This run uses the ASAP7 PDK with modified .lib files. The gates' delay, capacitance and power values were changed, so the results differ from those of the original ASAP7. The other PDK files (.lef, .gds, wire RC) are unchanged.

<file path="src/rtl/fp2dec_sched.sv">
// rtl/fp2dec_sched.sv - two-requester scheduler for an IEEE754-to-decimal converter
// Grants one requester at a time, filters special exponents, and aborts a stalled converter.
module fp2dec_sched #(
  parameter int TIMEOUT = 4096,
  parameter int TW      = 13
) (
  input  logic        CLK,
  input  logic        RST,
  input  logic        req0,
  input  logic        req1,
  input  logic [31:0] fp0,
  input  logic [31:0] fp1,
  output logic        ack0,
  output logic        ack1,
  output logic [4:0]  res_nguyen,
  output logic [19:0] res_le,
  output logic [8:0]  res_lt,
  output logic        res_sign,
  output logic        res_err,
  output logic        res_id,
  output logic        conv_start,
  output logic [31:0] conv_in,
  output logic        conv_rst,
  input  logic        conv_done,
  input  logic [4:0]  conv_nguyen,
  input  logic [19:0] conv_le,
  input  logic [8:0]  conv_lt,
  output logic        busy
);

  typedef enum logic [1:0] {
    IDLE  = 2'd0,
    ISSUE = 2'd1,
    WAIT  = 2'd2,
    RESP  = 2'd3
  } state_t;

  state_t         state;
  state_t         next_state;
  logic [TW-1:0]  cnt;
  logic           prio;
  logic           gnt;
  logic           gnt_id;
  logic [31:0]    gnt_fp;
  logic [7:0]     gnt_exp;
  logic           done_hit;
  logic           timeout_hit;
  logic           resp_id;

  always_comb begin
    next_state  = state;
    gnt         = 1'b0;
    gnt_id      = 1'b0;
    gnt_fp      = fp0;
    gnt_exp     = 8'd0;
    done_hit    = (state == WAIT) && conv_done;
    timeout_hit = (state == WAIT) && !conv_done && (cnt == TW'(TIMEOUT - 1));
    case (state)
      IDLE: begin
        if (req0 || req1) begin
          gnt     = 1'b1;
          gnt_id  = (req0 && req1) ? prio : req1;
          gnt_fp  = gnt_id ? fp1 : fp0;
          gnt_exp = gnt_fp[30:23];
          // zero and Inf/NaN exponents are answered without the converter
          if (gnt_exp == 8'hFF || gnt_exp == 8'h00) next_state = RESP;
          else                                       next_state = ISSUE;
        end
      end
      ISSUE: next_state = WAIT;
      WAIT: begin
        if (done_hit || timeout_hit) next_state = RESP;
      end
      RESP:    next_state = IDLE;
      default: next_state = IDLE;
    endcase
    resp_id = gnt ? gnt_id : res_id;
  end

  always_ff @(posedge CLK) begin
    if (RST) begin
      state      <= IDLE;
      cnt        <= '0;
      prio       <= 1'b0;
      ack0       <= 1'b0;
      ack1       <= 1'b0;
      res_nguyen <= '0;
      res_le     <= '0;
      res_lt     <= '0;
      res_sign   <= 1'b0;
      res_err    <= 1'b0;
      res_id     <= 1'b0;
      conv_start <= 1'b0;
      conv_in    <= '0;
      conv_rst   <= 1'b1;
      busy       <= 1'b0;
    end else begin
      state      <= next_state;
      busy       <= (next_state != IDLE);
      conv_start <= (state == IDLE) && (next_state == ISSUE);
      conv_rst   <= timeout_hit;
      ack0       <= (next_state == RESP) && !resp_id;
      ack1       <= (next_state == RESP) && resp_id;

      if (state == ISSUE)     cnt <= '0;
      else if (state == WAIT) cnt <= cnt + TW'(1);

      if (gnt) begin
        conv_in  <= gnt_fp;
        res_id   <= gnt_id;
        res_sign <= gnt_fp[31];
      end

      if (gnt && next_state == RESP) begin
        res_nguyen <= '0;
        res_le     <= '0;
        res_lt     <= '0;
        res_err    <= (gnt_exp == 8'hFF);
      end else if (done_hit) begin
        res_nguyen <= conv_nguyen;
        res_le     <= conv_le;
        res_lt     <= conv_lt;
        res_err    <= 1'b0;
      end else if (timeout_hit) begin
        res_nguyen <= '0;
        res_le     <= '0;
        res_lt     <= '0;
        res_err    <= 1'b1;
      end

      // the requester just served loses the next tie
      if (state == RESP) prio <= ~res_id;
    end
  end

endmodule
</file>
<file path="config.mk">
export PLATFORM = asap7
export DESIGN_NAME = fp2dec_sched
export DESIGN_NICKNAME = d
export VERILOG_FILES = /design/src/rtl/fp2dec_sched.sv
export SDC_FILE = /design/constraint.sdc
export NUM_CORES = 1
export LEC_CHECK = 0
export BC_NLDM_LIB_FILES = /design/modified/asap7sc7p5t_AO_RVT_FF_nldm_211120.lib /design/modified/asap7sc7p5t_INVBUF_RVT_FF_nldm_220122.lib /design/modified/asap7sc7p5t_OA_RVT_FF_nldm_211120.lib /design/modified/asap7sc7p5t_SIMPLE_RVT_FF_nldm_211120.lib /design/modified/asap7sc7p5t_SEQ_RVT_FF_nldm_220123.lib
export BUFFER_PORTS_ARGS = -buffer_cell BUFx2_ASAP7_75t_R
export CAP_MARGIN = 20
export CORE_MARGIN = 0.75
export CORE_UTILIZATION = 51
export CORNER = BC
export CTS_CLUSTER_DIAMETER = 50
export DETAILED_ROUTE_END_ITERATION = 7
export PLACE_DENSITY_LB_ADDON = 0.25
export SLEW_MARGIN = 20
export SYNTH_ARGS = -nofsm -noshare
export SYNTH_HDL_FRONTEND = slang
export SYNTH_SLANG_ARGS = --single-unit
export TNS_END_PERCENT = 1
</file>
<file path="constraint.sdc">
# times in ps, capacitances in fF
create_clock -name CLK -period 310 [get_ports CLK]
set_input_delay 0 -clock CLK [delete_from_list [all_inputs] [get_ports CLK]]
set_output_delay 0 -clock CLK [all_outputs]
set_load 10 [all_outputs]
</file>
<file path="asap7_excerpts/config.mk">
# Excerpt of asap7/config.mk
# The design's config.mk overrides what is set with ?=.
export DONT_USE_CELLS          = *x1p*_ASAP7* *xp*_ASAP7*
export DONT_USE_CELLS          += SDF* ICG*
export IO_PLACER_H             ?= M4
export IO_PLACER_V             ?= M5
export MIN_ROUTING_LAYER       ?= M2
export MIN_CLK_ROUTING_LAYER   ?= M4
export MAX_ROUTING_LAYER       ?= M7
</file>
<file path="asap7_excerpts/tech.lef">
# Excerpt of asap7/lef/asap7_tech_1x_201209.lef
LAYER M1
  TYPE ROUTING ;
  DIRECTION VERTICAL ;
  PITCH 0.036 ;
  WIDTH 0.018 ;
END M1
LAYER M2
  TYPE ROUTING ;
  DIRECTION HORIZONTAL ;
  WIDTH 0.018 ;
  PITCH 0.045 0.036 ;
END M2
LAYER M3
  TYPE ROUTING ;
  DIRECTION VERTICAL ;
  PITCH 0.036 ;
  WIDTH 0.018 ;
END M3
LAYER M4
  TYPE ROUTING ;
  DIRECTION HORIZONTAL ;
  PITCH 0.048 ;
  WIDTH 0.024 ;
END M4
LAYER M5
  TYPE ROUTING ;
  DIRECTION VERTICAL ;
  PITCH 0.048 ;
  WIDTH 0.024 ;
END M5
LAYER M6
  TYPE ROUTING ;
  DIRECTION HORIZONTAL ;
  PITCH 0.064 ;
  WIDTH 0.032 ;
END M6
LAYER M7
  TYPE ROUTING ;
  DIRECTION VERTICAL ;
  PITCH 0.064 ;
  WIDTH 0.032 ;
  TYPE ROUTING ;
  DIRECTION VERTICAL ;
END M7
# Excerpt of asap7/lef/asap7sc7p5t_28_R_1x_220121a.lef
SITE asap7sc7p5t
  CLASS CORE ;
  SIZE 0.054 BY 0.270 ;
END asap7sc7p5t
</file>
<file path="asap7_excerpts/setRC.tcl">
# Excerpt of asap7/setRC.tcl
# kohm/um and fF/um, for estimates until the routed wires are extracted.
set_layer_rc -layer M2 -resistance 4.62311E-02 -capacitance 1.84542E-01
set_layer_rc -layer M3 -resistance 3.63251E-02 -capacitance 1.53955E-01
set_layer_rc -layer M4 -resistance 2.03083E-02 -capacitance 1.89434E-01
set_layer_rc -layer M5 -resistance 1.93005E-02 -capacitance 1.71593E-01
set_layer_rc -layer M6 -resistance 1.18619E-02 -capacitance 1.76146E-01
set_layer_rc -layer M7 -resistance 1.25311E-02 -capacitance 1.47030E-01
set_wire_rc -signal -resistance 3.23151E-02 -capacitance 1.73323E-01
set_wire_rc -clock -resistance 5.13971E-02 -capacitance 1.44549E-01
</file>
<file path="asap7_excerpts/modified/cells.lib">
/* Modified .lib (not the original ASAP7 values) */
/* An excerpt, not the whole library; the values are the modified ones that the flow read. Cells:
   for some kinds of gate, the type with the most total area after synthesis of the first run. It
   also covers part of the worst setup path after synthesis of the first run. Some of that path's
   arcs have their delay table, with only the index points near the path's slews and loads. The
   other tables are samples, cut to their first index points. Units and nominal conditions, the same
   in each file, are given once. Other cells, attributes and tables are omitted. */
/* /design/modified/asap7sc7p5t_AO_RVT_FF_nldm_211120.lib (modified) */
library (asap7sc7p5t_AO_RVT_FF_nldm_211120) {
  delay_model : table_lookup;
  capacitive_load_unit (1,ff);
  leakage_power_unit : "1pW";
  time_unit : "1ps";
  voltage_unit : "1V";
  nom_voltage : 0.77;
  lu_table_template (delay_template_7x7_x1) {
    variable_1 : input_net_transition;
    variable_2 : total_output_net_capacitance;
  }
  power_lut_template (power_template_7x7_x1) {
    variable_1 : input_transition_time;
    variable_2 : total_output_net_capacitance;
  }
  cell (AO22x1_ASAP7_75t_R) {
    area : 0.13122;
    leakage_power () {
      value : 58.2209;
    }
    pin (Y) {
      direction : output;
      function : "(A1 * A2) + (B1 * B2)";
      timing () {
        related_pin : "A1";
        timing_sense : positive_unate;
        timing_type : combinational;
        cell_rise (delay_template_7x7_x1) {
          index_1 ("5, 10, 20");
          index_2 ("0.72, 1.44, 2.88");
          values ( \
            "15.3148, 17.7638, 21.9896", \
            "16.2638, 18.7096, 22.9353", \
            "18.0567, 20.514, 24.7459" \
          );
        }
      }
      internal_power () {
        related_pin : "B2";
        when : "(!A1 * !A2 * B1)";
        rise_power (power_template_7x7_x1) {
          index_1 ("5, 10, 20");
          index_2 ("0.72, 1.44, 2.88");
          values ( \
            "0.223866, 0.23302, 0.242952", \
            "0.216271, 0.224891, 0.234942", \
            "0.209542, 0.215306, 0.22348" \
          );
        }
      }
    }
    pin (A1) {
      direction : input;
      capacitance : 0.394365;
    }
    pin (A2) {
      direction : input;
      capacitance : 0.428538;
    }
    pin (B1) {
      direction : input;
      capacitance : 0.417512;
    }
    pin (B2) {
      direction : input;
      capacitance : 0.442823;
    }
  }
}
/* /design/modified/asap7sc7p5t_INVBUF_RVT_FF_nldm_220122.lib (modified) */
library (asap7sc7p5t_INVBUF_RVT_FF_nldm_211120) {
  lu_table_template (delay_template_7x7_x1) {
    variable_1 : input_net_transition;
    variable_2 : total_output_net_capacitance;
  }
  cell (BUFx2_ASAP7_75t_R) {
    area : 0.0729;
    leakage_power () {
      value : 46.9684;
    }
    pin (Y) {
      direction : output;
      function : "A";
    }
    pin (A) {
      direction : input;
      capacitance : 0.600124;
    }
  }
  cell (BUFx6f_ASAP7_75t_R) {
    area : 0.1458;
    pin (Y) {
      direction : output;
      function : "A";
      timing () {
        related_pin : "A";
        timing_sense : positive_unate;
        timing_type : combinational;
        cell_fall (delay_template_7x7_x1) {
          index_1 ("20, 40");
          index_2 ("5.76, 11.52, 23.04");
          values ( \
            "22.7867, 26.2017, 32.3119", \
            "28.4634, 32.0368, 38.2788" \
          );
        }
      }
    }
    pin (A) {
      direction : input;
      capacitance : 1.38649;
    }
  }
  cell (INVx1_ASAP7_75t_R) {
    area : 0.04374;
    leakage_power () {
      value : 25.7668;
    }
    pin (Y) {
      direction : output;
      function : "!A";
      timing () {
        related_pin : "A";
        timing_sense : negative_unate;
        timing_type : combinational;
        cell_rise (delay_template_7x7_x1) {
          index_1 ("5, 10, 20");
          index_2 ("0.72, 1.44");
          values ( \
            "8.03097, 11.0846", \
            "10.3164, 13.685", \
            "13.5507, 18.0252" \
          );
        }
      }
    }
    pin (A) {
      direction : input;
      capacitance : 0.840971;
    }
  }
}
/* /design/modified/asap7sc7p5t_OA_RVT_FF_nldm_211120.lib (modified) */
library (asap7sc7p5t_OA_RVT_FF_nldm_211120) {
  lu_table_template (delay_template_7x7_x1) {
    variable_1 : input_net_transition;
    variable_2 : total_output_net_capacitance;
  }
  cell (OA211x2_ASAP7_75t_R) {
    area : 0.11664;
    leakage_power () {
      value : 72.5142;
    }
    pin (Y) {
      direction : output;
      function : "(A1 * B * C) + (A2 * B * C)";
      timing () {
        related_pin : "A1";
        timing_sense : positive_unate;
        timing_type : combinational;
        cell_rise (delay_template_7x7_x1) {
          index_1 ("5, 10");
          index_2 ("1.44, 2.88, 5.76");
          values ( \
            "24.7795, 28.4717, 34.5697", \
            "26.5967, 30.1664, 36.2938" \
          );
        }
      }
    }
    pin (A1) {
      direction : input;
      capacitance : 0.519519;
    }
    pin (A2) {
      direction : input;
      capacitance : 0.547602;
    }
    pin (B) {
      direction : input;
      capacitance : 0.419536;
    }
    pin (C) {
      direction : input;
      capacitance : 0.429371;
    }
  }
}
/* /design/modified/asap7sc7p5t_SIMPLE_RVT_FF_nldm_211120.lib (modified) */
library (asap7sc7p5t_SIMPLE_RVT_FF_nldm_250407) {
  lu_table_template (delay_template_7x7) {
    variable_1 : input_net_transition;
    variable_2 : total_output_net_capacitance;
  }
  power_lut_template (power_template_7x7) {
    variable_1 : input_transition_time;
    variable_2 : total_output_net_capacitance;
  }
  cell (AND2x2_ASAP7_75t_R) {
    area : 0.08748;
    pin (Y) {
      direction : output;
      function : "(A * B)";
      timing () {
        related_pin : "B";
        timing_sense : positive_unate;
        timing_type : combinational;
        cell_rise (delay_template_7x7) {
          index_1 ("10, 20");
          index_2 ("1.44, 2.88");
          values ( \
            "18.0884, 20.9139", \
            "21.1016, 23.9257" \
          );
        }
      }
    }
    pin (A) {
      direction : input;
      capacitance : 0.752151;
    }
    pin (B) {
      direction : input;
      capacitance : 0.767425;
    }
  }
  cell (AND3x1_ASAP7_75t_R) {
    area : 0.08748;
    cell_leakage_power : 36.1101;
    leakage_power () {
      value : 36.1101;
    }
    pin (Y) {
      direction : output;
      function : "(A * B * C)";
      internal_power () {
        related_pin : "C";
        rise_power (power_template_7x7) {
          index_1 ("5, 10, 20");
          index_2 ("0.72, 1.44");
          values ( \
            "0.398338, 0.409155", \
            "0.386592, 0.397293", \
            "0.375694, 0.382694" \
          );
        }
      }
    }
    pin (A) {
      direction : input;
      capacitance : 0.868918;
    }
    pin (B) {
      direction : input;
      capacitance : 0.814555;
    }
    pin (C) {
      direction : input;
      capacitance : 0.858405;
    }
  }
  cell (NAND2x1_ASAP7_75t_R) {
    area : 0.08748;
    cell_leakage_power : 26.2882;
    leakage_power () {
      value : 26.2882;
    }
    pin (Y) {
      direction : output;
      function : "(!A) + (!B)";
      timing () {
        related_pin : "A";
        timing_sense : negative_unate;
        timing_type : combinational;
        cell_rise (delay_template_7x7) {
          index_1 ("5, 10, 20");
          index_2 ("0.72, 1.44");
          values ( \
            "7.52229, 9.46448", \
            "9.11216, 11.066", \
            "11.9255, 14.2502" \
          );
        }
      }
    }
    pin (A) {
      direction : input;
      capacitance : 1.54294;
    }
    pin (B) {
      direction : input;
      capacitance : 1.54519;
    }
  }
  cell (NOR2x1_ASAP7_75t_R) {
    area : 0.08748;
    cell_leakage_power : 19.2666;
    leakage_power () {
      value : 19.2666;
    }
    pin (Y) {
      direction : output;
      function : "(!A * !B)";
      timing () {
        related_pin : "A";
        timing_sense : negative_unate;
        timing_type : combinational;
        cell_rise (delay_template_7x7) {
          index_1 ("5, 10, 20");
          index_2 ("0.72, 1.44, 2.88");
          values ( \
            "7.41358, 9.47765, 13.5147", \
            "8.74522, 10.8752, 14.9324", \
            "10.4608, 13.0003, 17.5085" \
          );
        }
      }
    }
    pin (A) {
      direction : input;
      capacitance : 1.28554;
    }
    pin (B) {
      direction : input;
      capacitance : 1.30294;
    }
  }
  cell (OR4x1_ASAP7_75t_R) {
    area : 0.10206;
    cell_leakage_power : 33.4621;
    leakage_power () {
      value : 33.4621;
    }
    pin (Y) {
      direction : output;
      function : "(A) + (B) + (C) + (D)";
      timing () {
        related_pin : "A";
        timing_sense : positive_unate;
        timing_type : combinational;
        cell_fall (delay_template_7x7) {
          index_1 ("5, 10, 20");
          index_2 ("0.72, 1.44, 2.88");
          values ( \
            "23.0018, 26.0492, 31.041", \
            "24.114, 27.1656, 32.1462", \
            "26.981, 30.0177, 34.9933" \
          );
        }
      }
    }
    pin (A) {
      direction : input;
      capacitance : 0.854009;
    }
    pin (B) {
      direction : input;
      capacitance : 0.797739;
    }
    pin (C) {
      direction : input;
      capacitance : 0.796034;
    }
    pin (D) {
      direction : input;
      capacitance : 0.819576;
    }
  }
  cell (XOR2x2_ASAP7_75t_R) {
    area : 0.16038;
    cell_leakage_power : 91.4776;
    leakage_power () {
      value : 91.4776;
    }
    pin (Y) {
      direction : output;
      function : "(A * !B) + (!A * B)";
      timing () {
        related_pin : "B";
        timing_sense : non_unate;
        timing_type : combinational;
        cell_rise (delay_template_7x7) {
          index_1 ("10, 20");
          index_2 ("1.44, 2.88, 5.76");
          values ( \
            "40.1195, 44.2681, 51.3293", \
            "44.7966, 48.9416, 56.0064" \
          );
        }
      }
    }
    pin (A) {
      direction : input;
      capacitance : 1.15516;
    }
    pin (B) {
      direction : input;
      capacitance : 1.25482;
    }
  }
}
/* /design/modified/asap7sc7p5t_SEQ_RVT_FF_nldm_220123.lib (modified) */
library (asap7sc7p5t_SEQ_RVT_FF_nldm_220123) {
  lu_table_template (delay_template_7x7) {
    variable_1 : input_net_transition;
    variable_2 : total_output_net_capacitance;
  }
  power_lut_template (passive_power_template_7x1) {
    variable_1 : input_transition_time;
  }
  cell (DFFHQNx1_ASAP7_75t_R) {
    area : 0.2916;
    leakage_power () {
      value : 75.349;
    }
    pin (QN) {
      direction : output;
      function : "IQN";
      timing () {
        related_pin : "CLK";
        timing_sense : non_unate;
        timing_type : rising_edge;
        cell_fall (delay_template_7x7) {
          index_1 ("5, 10");
          index_2 ("1.44, 2.88");
          values ( \
            "42.9468, 49.8786", \
            "44.7805, 51.714" \
          );
        }
      }
    }
    pin (CLK) {
      direction : input;
      capacitance : 0.50635;
      internal_power () {
        when : "(!D * !QN)";
        fall_power (passive_power_template_7x1) {
          index_1 ("5, 10");
          values ( \
            "1.03651, 1.02815" \
          );
        }
      }
    }
    pin (D) {
      direction : input;
      capacitance : 0.602709;
    }
    ff (IQN,IQNN) {
      clocked_on : "CLK";
      next_state : "!D";
    }
  }
}
</file>
(results with the modified .lib)
; ---- After elaboration in Yosys (flattened, before gate mapping)
; Index checks and enable logic that the tools add are counted.
[op_classes]
addsub = 1
eq_ne = 8
n_mux = 24
bitwise_logic = 1
n_reduce_logical = 20
[op_table]
columns = op, count
row1 = two-way mux 32 bit, 3
row2 = two-way mux 20 bit, 2
row3 = two-way mux 9 bit, 2
row4 = equality test 8 bit (second input constant), 2
row5 = two-way mux 8 bit, 2
row6 = adder 13 x 1 -> 13 bit (second input constant), 1
row7 = equality test 13 x 12 -> 1 bit (second input constant), 1
row8 = two-way mux 5 bit, 2
row9 = two-way mux 1 bit, 9
row10 = logical AND 1 bit, 8
row11 = zero test 8 bit, 1
row12 = one-hot mux 2 bit (4 select lines), 1
row13 = equality test 2 bit (second input constant), 3
row14 = two-way mux 2 bit, 3
row15 = equality test 2 x 1 -> 1 bit (second input constant), 2
row16 = nonzero test 2 bit, 2
row17 = OR reduction 2 bit, 2
row18 = logical OR 1 bit, 3
row19 = nonzero test 3 bit, 1
row20 = zero test 1 bit, 2
row21 = zero test 2 bit, 1
row22 = inverter 1 bit, 1
[totals]
ff_bits = 90
in_bits = 103
out_inout_bits = 74
word_cells = 69

; ---- Depth between registers and ports, before layout
; Gate-level depths: netlist of the first run.
[depth]
ltp_word = 11
depth_mapped = 8
ltp_nobuf = 5

; ---- Least setup slack after synthesis of the first run
; Ideal clock, no wire load.
[synth_path]
kind = reg-to-reg
startpoint = register state[1]
endpoint = register cnt[10]
setup_ps = 18.2
t_arrival_ps = 248.4
required_ps = 291.8
slack_ps = 43.4
stages_incl_launch_ff = 7
n_path_buf = 1
synth_period_minus_slack_ps = 266.6
path_cell_list = DFFHQNx1 > BUFx6f > OR4x1 > OR4x2 > OR5x1 > XOR2x2 > AND2x2
[synth_via]
elab_chain_cells = 2
elab_cells_between_ends = 3
cone_classes = eq/ne: 2 / reduce/logical: 1
[synth_rtl]
columns = item, line_no
row1 = start: declaration, 38  ; state_t state;
row2 = start signal: assignment, 98  ; state <= next_state;
row3 = equality test 2 x 1 -> 1 bit, 105  ; if (state == ISSUE) cnt <= '0;
row4 = OR reduction 2 bit (no source line), --
row5 = end signal: assignment, 106  ; else if (state == WAIT) cnt <= cnt + TW'(1);
row6 = end: declaration, 40  ; logic [TW-1:0] cnt;
; Several ways; a longest one is shown, not always the timed one.
; A chain may end at the register's enable or synchronous reset.

; ---- Worst setup path after layout of the first run
[layout_path]
startpoint = register state[1]
endpoint = register res_nguyen[1]
[layout_via]
elab_chain_cells = 9
elab_cells_between_ends = 17
cone_classes = eq/ne: 4 / mux: 5 / reduce/logical: 8
[layout_rtl]
columns = item, line_no
row1 = equality test 2 bit, "56, 57, 58"
row2 = logical AND 1 bit (2 in a row), 57  ; timeout_hit = (state == WAIT) && !conv_done && (cnt == TW'(TIMEOUT - 1));
row3 = logical OR 1 bit, 72  ; if (done_hit || timeout_hit) next_state = RESP;
row4 = two-way mux 2 bit, 72
row5 = one-hot mux 2 bit (4 select lines), 58  ; case (state)
row6 = equality test 2 bit, 114  ; if (gnt && next_state == RESP) begin
row7 = logical AND 1 bit, 114
row8 = OR reduction 2 bit (no source line), --
row9 = end signal: assignment, 120  ; res_nguyen <= conv_nguyen;
row10 = end: declaration, 15  ; output logic [4:0] res_nguyen,
; Several ways; a longest one is shown, not always the timed one.

; ---- Use of the excerpt's cells after synthesis of the first run
[synth_cell_usage]
columns = lib_cell, count, total_area_um2
row1 = DFFHQNx1, 89, 25.952
row2 = AND3x1, 54, 4.724
row3 = AO22x1, 36, 4.724
row4 = OA211x2, 32, 3.732
row5 = INVx1, 83, 3.630
row6 = NAND2x1, 40, 3.499
row7 = BUFx2, 27, 1.968
row8 = AND2x2, 12, 1.050
row9 = OR4x1, 10, 1.021
row10 = BUFx6f, 5, 0.729
row11 = XOR2x2, 4, 0.642
row12 = NOR2x1, 1, 0.087
row13 = types not in the excerpt (19), 90, 10.848
row14 = all cells, 483, 62.607

; ---- Slew, load and delay along the worst setup path after synthesis of the first run
; Ideal clock, no wire load.
[synth_launch]
kind = reg-to-reg
launch_clock_arrival_ps = 0.0
[synth_path_arcs]
columns = lib_cell, arc, edge_in_out, in_slew_ps, fanout, load_fF, cell_delay_ps, t_out_ps
row1 = DFFHQNx1, CLK -> QN, rise -> fall, 0.0, 2, 2.12, 44.4, 44.4
row2 = BUFx6f, A -> Y, fall -> fall, 25.0, 10, 8.80, 26.0, 70.4
row3 = OR4x1, A -> Y, fall -> fall, 14.4, 2, 1.66, 29.2, 99.6
row4 = OR4x2, D -> Y, fall -> fall, 16.0, 8, 7.19, 46.6, 146.2
row5 = OR5x1, E -> Y, fall -> fall, 28.5, 2, 2.05, 42.6, 188.7
row6 = XOR2x2, B -> Y, fall -> rise, 19.9, 1, 0.77, 42.8, 231.5
row7 = AND2x2, B -> Y, rise -> rise, 11.5, 1, 0.60, 16.9, 248.4
[synth_capture]
t_arrival_ps = 248.4
required_ps = 291.8
slack_ps = 43.4

(results with the modified .lib)
==> impl_metrics.yaml, run 1 <==
clock_tree:
  numCtsBuffers: 9
  cts_resized: 0
  clock_sinks: 89
  clock_path_buffers: 2
  tritoncts: "built"
  clockRootBuffer: "BUFx4"
  htree_levels: 3
  clock_latency_ps: 63
  path_clk_slew_ps: 28
routing:
  wl_m4_um: 159
  viasPerCell: 6.53
  highest_layer: "M5"
  routedWlPerCell_um: 1.79
  dr_wl_m3_um: 893
  finalWirelength_um: 1710
  drc: 0
  firstDrtPassIters: 2
  route.antenna.remaining_nets: 0
  vias: 6242
  drt_iter0_markers: 81
  m2_length_um: 571
floorplanning:
  core_area_um2: 120
  initial_core_util_pct: 52.4
  die_w_um: 12.6
  rows: 40
  boundaryPins: 177
  die_area_um2: 158
  die_h_um: 12.6
cells_and_area:
  nNetsFinal: 974
  register_area_um2: 26.0
  antenna_cells: 0
  n_fill_cell: 476
  syn_to_final_growth_pct: 50.1
  multi_input_area_um2: 29.8
  drive_above_1_share_pct: 59.2
  fin_cells: 956
setup_path:
  timing.rr.end: "res_nguyen[1]$_SDFFE_PP0P_"
  cp-startpoint: "state[1]$_SDFF_PP0_"
  critical_path.max_fanout: 34
  r2r_slack_ps: 19
  critPathCaptureType: "flop"
  r2r-start: "state[1]$_SDFF_PP0_"
  reg2regPathDepth: 7
  worstSetupPathType: "flop to flop"
  endpoint: "res_nguyen[1]$_SDFFE_PP0P_"
  worst-endpoint-required_ps: 362
  start_kind: "flop"
  critPathArrivalTime_ps: 344
timing:
  tns_ps: 0
  drv_slew: 0
  rsz0062_at_grt: "false"
  fin_crit_sh_pct: 94.0
  hold_violations: 0
  relSlewSlack_pct: 51.5
  skew_ps: 4.22
  period_minus_slack_ps: 291
  setup_violations: 0
  max_freq_mhz: 3430
  tightest_slew_ps: 155
yosys:
  synth_warnings: 1
  postSynthNetCount: 586
  synth-main-ff-cell: "DFFHQNx1"
  avgSynthCellArea_um2: 0.130
  synthArstFlopShare_pct: 0
  syn_inst: 483
  yosysSeqAreaShare_pct: 41.5
  syn_area_um2: 62.6
  ys_seq_elements: 89
  synth_cell_type_count: 31
min_path:
  hold-path-cell-count: 5
  hp-class: "input pin to flop"
global_routing:
  grt_pass1_wl_um: 2480
  grt_use_total_pct: 11.6
  grt_max_degree: 64
  grt_pass1_vias: 5581
  grt.overflow.total: 0
outcome:
  run_status: "completed"
place:
  hpwl_um: 965
  io_buffer_count: 176
  dp_cells: 712
  gp_congestion: 0.545
pwr:
  ir_drop_mv: 10.7
  p_leak_nw: 31.3
  power_density_nw_per_um2: 18700
run:
  max_cap_violations: 0
## critical path, stage by stage (launching register included)
cell      delay [ps]
DFFHQNx1          69
BUFx3             34
INVx1             36
AND3x1            29
BUFx3             33
AO22x1            29
BUFx2             18
AND3x1            20
## worst min path at each step
stage | from | endpoint | slack, ps
3_5_place_dp | RST | busy$_SDFF_PP0_ | 23
4_1_cts | fp1[2] | conv_in[2]$_SDFFE_PP0P_ | -20
2_1_floorplan | conv_le[13] | res_le[13]$_SDFFE_PP0P_ | 16
5_1_grt | RST | conv_in[28]$_SDFFE_PP0P_ | 3
3_3_place_gp | RST | busy$_SDFF_PP0_ | 23
6_report | RST | ack1$_SDFF_PP0_ | 4
## metrics by stage
| step | instance area [um^2] | hold slack (ps) | setup WS (ps) | power (W) | util (%) |
|---|---|---|---|---|---|
| after floorplan | 62.6 | 15.5 | 43.4 | 0.00120 | - |
| after global routing | 94.0 | 2.90 | 12.5 | 0.00179 | 78.6 |
| after CTS | 88.2 | -20.1 | 27.9 | 0.00169 | 73.7 |
| after global placement | 75.8 | 22.6 | 43.1 | 0.00132 | 63.4 |
| final | 94.0 | 3.58 | 18.5 | 0.00176 | 78.6 |
| after detailed placement | 75.8 | 23.2 | 39.8 | 0.00132 | 63.4 |
## layer usage
metal | vias to the layer above | global-route usage, %
M6 | 0 | 0
M3 | 476 | 24.4
M5 | 0 | 4.97
M1 | 2441 | -
M2 | 3189 | 24.6
M7 | - | 0
M4 | 136 | 2.25
## logic make-up (layout without fill, tap and decap cells)
family | after synthesis | count (layout) | synth area share (%)
xor gates and xnor gates | 6 | 6 | 1.54
DFF | 89 | 89 | 41.5
and+or+nand+nor | 135 | 135 | 19.3
AOI/OAI and AO/OA | 132 | 132 | 26.8
buffers and inverters | 121 | 514 | 10.9
## synth_stat cells (2+ instances only)
cell type | instances | area [um^2]
AO22x1 | 36 | 4.72
XNOR2x2 | 2 | 0.321
BUFx2 | 27 | 1.97
INVx1 | 83 | 3.63
OR2x2 | 2 | 0.175
OR4x1 | 10 | 1.02
OA21x2 | 10 | 1.02
OR5x1 | 2 | 0.233
OR3x1 | 11 | 0.962
AO21x1 | 6 | 0.525
OA211x2 | 32 | 3.73
NAND2x1 | 40 | 3.50
AND2x2 | 12 | 1.05
AND3x1 | 54 | 4.72
BUFx3 | 5 | 0.437
DFFHQNx1 | 89 | 26.0
AOI211x1 | 5 | 0.875
OA22x2 | 24 | 3.50
OAI21x1 | 8 | 0.933
AOI21x1 | 6 | 0.700
XOR2x2 | 4 | 0.642
BUFx6f | 5 | 0.729
AOI22x1 | 2 | 0.292
## repair_timing
action                    CTS  global route
hold endpoints to repair   74            22
hold buffers              148            80
setup buffers               0             0
## area by class of cell
type | count | share of cell area (%)
Multi-Input combinational cell | 273 | 31.7
Tap cell | 80 | 2.48
Clock inverter | 7 | 0.683
Sequential cell | 89 | 27.6
Clock buffer | 9 | 0.977
Timing Repair Buffer | 414 | 32.6
Inverter | 84 | 3.92
## power by group
part | switching [W] | internal, W | total (W)
clock | 0.000173 | 0.000138 | 0.000311
sequential | 0.0000381 | 0.000718 | 0.000756
combinational | 0.000337 | 0.000354 | 0.000691
## cells in the final DEF (no fill, tap or decap), drive strengths merged, types with 4 or more instances in the layout
cell type	n
BUF	423
INV	91
DFFHQN	89
AND3	54
NAND2	40
AO22	36
OA211	32
OA22	24
AND2	12
OR3	11
OR4	11
OA21	10
OAI21	8
AOI21	6
AO21	6
AOI211	5
XOR2	4
## sequential cells by signal (all words and copies together) (netlist names)
register and count:
conv_in 31, res_le 20, cnt 13, res_lt 9, res_nguyen 5, state 2, ack0 1, ack1 1
busy 1, conv_rst 1, conv_start 1, prio 1, res_err 1, res_id 1, res_sign 1
Power figures use the tool's default switching activity.
==> inputs of run 2 (changes only) <==
--- a/config.mk
+++ b/config.mk
@@ -13,7 +13,7 @@
 export CORNER = BC
 export CTS_CLUSTER_DIAMETER = 50
 export DETAILED_ROUTE_END_ITERATION = 7
-export PLACE_DENSITY_LB_ADDON = 0.25
+export PLACE_DENSITY = 0.93
 export SLEW_MARGIN = 20
 export SYNTH_ARGS = -nofsm -noshare
 export SYNTH_HDL_FRONTEND = slang
(results with the modified .lib)
==> run 2 against run 1 <==
Worst hold slack better by 0.73 ps. Critical path type unchanged. Global-route usage increased by 0.99 points. Die area is the same. Highest routed layer unchanged. Wire length is 10% higher. Critical endpoint is now conv_in[9]$_SDFFE_PP0P_. Clock skew increased by 0.63 ps. Register-to-register slack lost 3 ps. Setup slack got worse by 2.7 ps. Clock power grew 2%. Non-clock buffer count increased by 3.
==> impl_metrics.yaml, run 2 (synthesis results as in run 1) <==
global_routing:
  grt_use_total_pct: 12.5
  grt_pass1_wl_um: 2650
  grt_max_degree: 64
  grt.overflow.total: 0
  grt_pass1_vias: 5901
setup_path:
  worstSetupPathType: "flop to flop"
  critPathArrivalTime_ps: 348
  path_cells: "NAND2x1 -> AND3x1 -> OA22x2 -> BUFx2 -> OA211x2 -> BUFx2"
  cpMostUsedCell: "BUFx2"
  critical-path-max-stage-delay_ps: 83
  critical_path.max_fanout: 26
  start_kind: "flop"
  critPathCaptureType: "flop"
  worst_path_max_delay_cell: "AND3x1"
  worst-endpoint-required_ps: 364
clock_tree:
  clock_sinks: 89
  hold_buffers: 149
  clock_path_buffers: 2
  clockRootBuffer: "BUFx4"
  clock_latency_ps: 64
  path_clk_slew_ps: 26
  cts_resized: 0
  postCtsSetupRepairBufs: 0
  numCtsBuffers: 9
  tritoncts: "built"
  htree_levels: 3
run:
  max_cap_violations: 0
cells_and_area:
  top_register: "conv_in"
  syn_to_final_growth_pct: 50.4
  reg_top3: "conv_in x31, res_le x20, cnt x13"
  final_cell_mix: "BUFx2 (406), DFFHQNx1 (89), INVx1 (83), AND3x1 (54), NAND2x1 (40)"
  largest_reg_flops: 31
  fin_cells: 959
  antenna_cells: 0
  drive_above_1_share_pct: 59.4
  final_common_cell: "BUFx2"
  n_fill_cell: 418
  nNetsFinal: 977
timing:
  tightest_slew_ps: 149
  skew_ps: 4.85
  max_freq_mhz: 3400
  setup_violations: 0
  hold_ws_ps: 4.30
  relSlewSlack_pct: 53.5
  hold_violations: 0
  fin_crit_sh_pct: 94.9
  rsz0062_at_grt: "false"
  drv_slew: 0
  period_minus_slack_ps: 294
  tns_ps: 0
routing:
  routedWlPerCell_um: 1.97
  m2_length_um: 559
  dr_wl_m3_um: 1020
  firstDrtPassIters: 4
  wl_m4_um: 187
  drc: 0
  vias: 6457
  finalWirelength_um: 1890
  drt_iter0_markers: 156
  route.antenna.remaining_nets: 0
  viasPerCell: 6.73
floorplanning:
  core_area_um2: 120
  die_w_um: 12.6
  die_h_um: 12.6
  rows: 40
  die_area_um2: 158
  boundaryPins: 177
  initial_core_util_pct: 52.4
min_path:
  hp-class: "input pin to flop"
pwr:
  power_density_nw_per_um2: 18800
  p_leak_nw: 31.3
  ir_drop_mv: 9.10
place:
  dp_cells: 713
  gp_congestion: 0.570
  io_buffer_count: 176
  hpwl_um: 1010
outcome:
  run_status: "completed"
[run 2: metrics by stage]
stage | setup WS [ps] | cell area, um^2 | util (%) | total power, W
after floorplan | 43.4 | 62.6 | - | 0.00120
after global placement | 42.2 | 75.8 | 63.4 | 0.00132
after detailed placement | 40.1 | 75.8 | 63.4 | 0.00132
after CTS | 29.0 | 88.2 | 73.8 | 0.00170
after global routing | 6.87 | 94.1 | 78.7 | 0.00180
final | 15.8 | 94.1 | 78.7 | 0.00177
[run 2: final cells by class]
type / instances / area, um^2 / share of cell area (%)
timing repair buffer: 417 / 30.7 / 32.6
clock buffer: 10 / 1.09 / 1.16
tap: 80 / 2.33 / 2.48
sequential: 89 / 26.0 / 27.6
clock inverter: 6 / 0.510 / 0.542
inverter: 84 / 3.69 / 3.92
multi-input combinational: 273 / 29.8 / 31.7
[run 2: power by group]
group / internal, W / switching [W] / total [W]
registers: 0.000718 / 0.0000395 / 0.000757
clock network: 0.000151 / 0.000165 / 0.000316
logic: 0.000356 / 0.000345 / 0.000701
total: 0.00122 / 0.000549 / 0.00177
[run 2: layer usage]
| layer | GRT usage [%] | part of all wire (%) | up-vias |
|---|---|---|---|
| M3 | 27.7 | 54 | 563 |
| M2 | 23.7 | 30 | 3296 |
| M5 | 5.71 | 6.2 | 0 |
| M1 | - | - | 2447 |
| M7 | 0 | 0 | - |
| M6 | 0 | 0 | 0 |
| M4 | 3.82 | 9.9 | 151 |
[run 2: worst paths after layout]
| kind | startpoint | endpoint | slack, ps | depth (start not counted) |
|---|---|---|---|---|
| worst max-delay path | prio$_SDFFE_PP0P_ | conv_in[9]$_SDFFE_PP0P_ | 16 | 6 |
| worst min-delay path | fp1[26] | conv_in[26]$_SDFFE_PP0P_ | 4 | 4 |
| worst max register to register | prio$_SDFFE_PP0P_ | conv_in[9]$_SDFFE_PP0P_ | 16 | 6 |
| worst min register to register | conv_in[25]$_SDFFE_PP0P_ | conv_in[25]$_SDFFE_PP0P_ | 48 | 1 |
[run 2: worst max-delay path: cells and delay by family (launching register included)]
kind            cells  cell delay, ps
simple gates        2             121
compound gates      2              64
flops               1              60
buf+inv             2              37
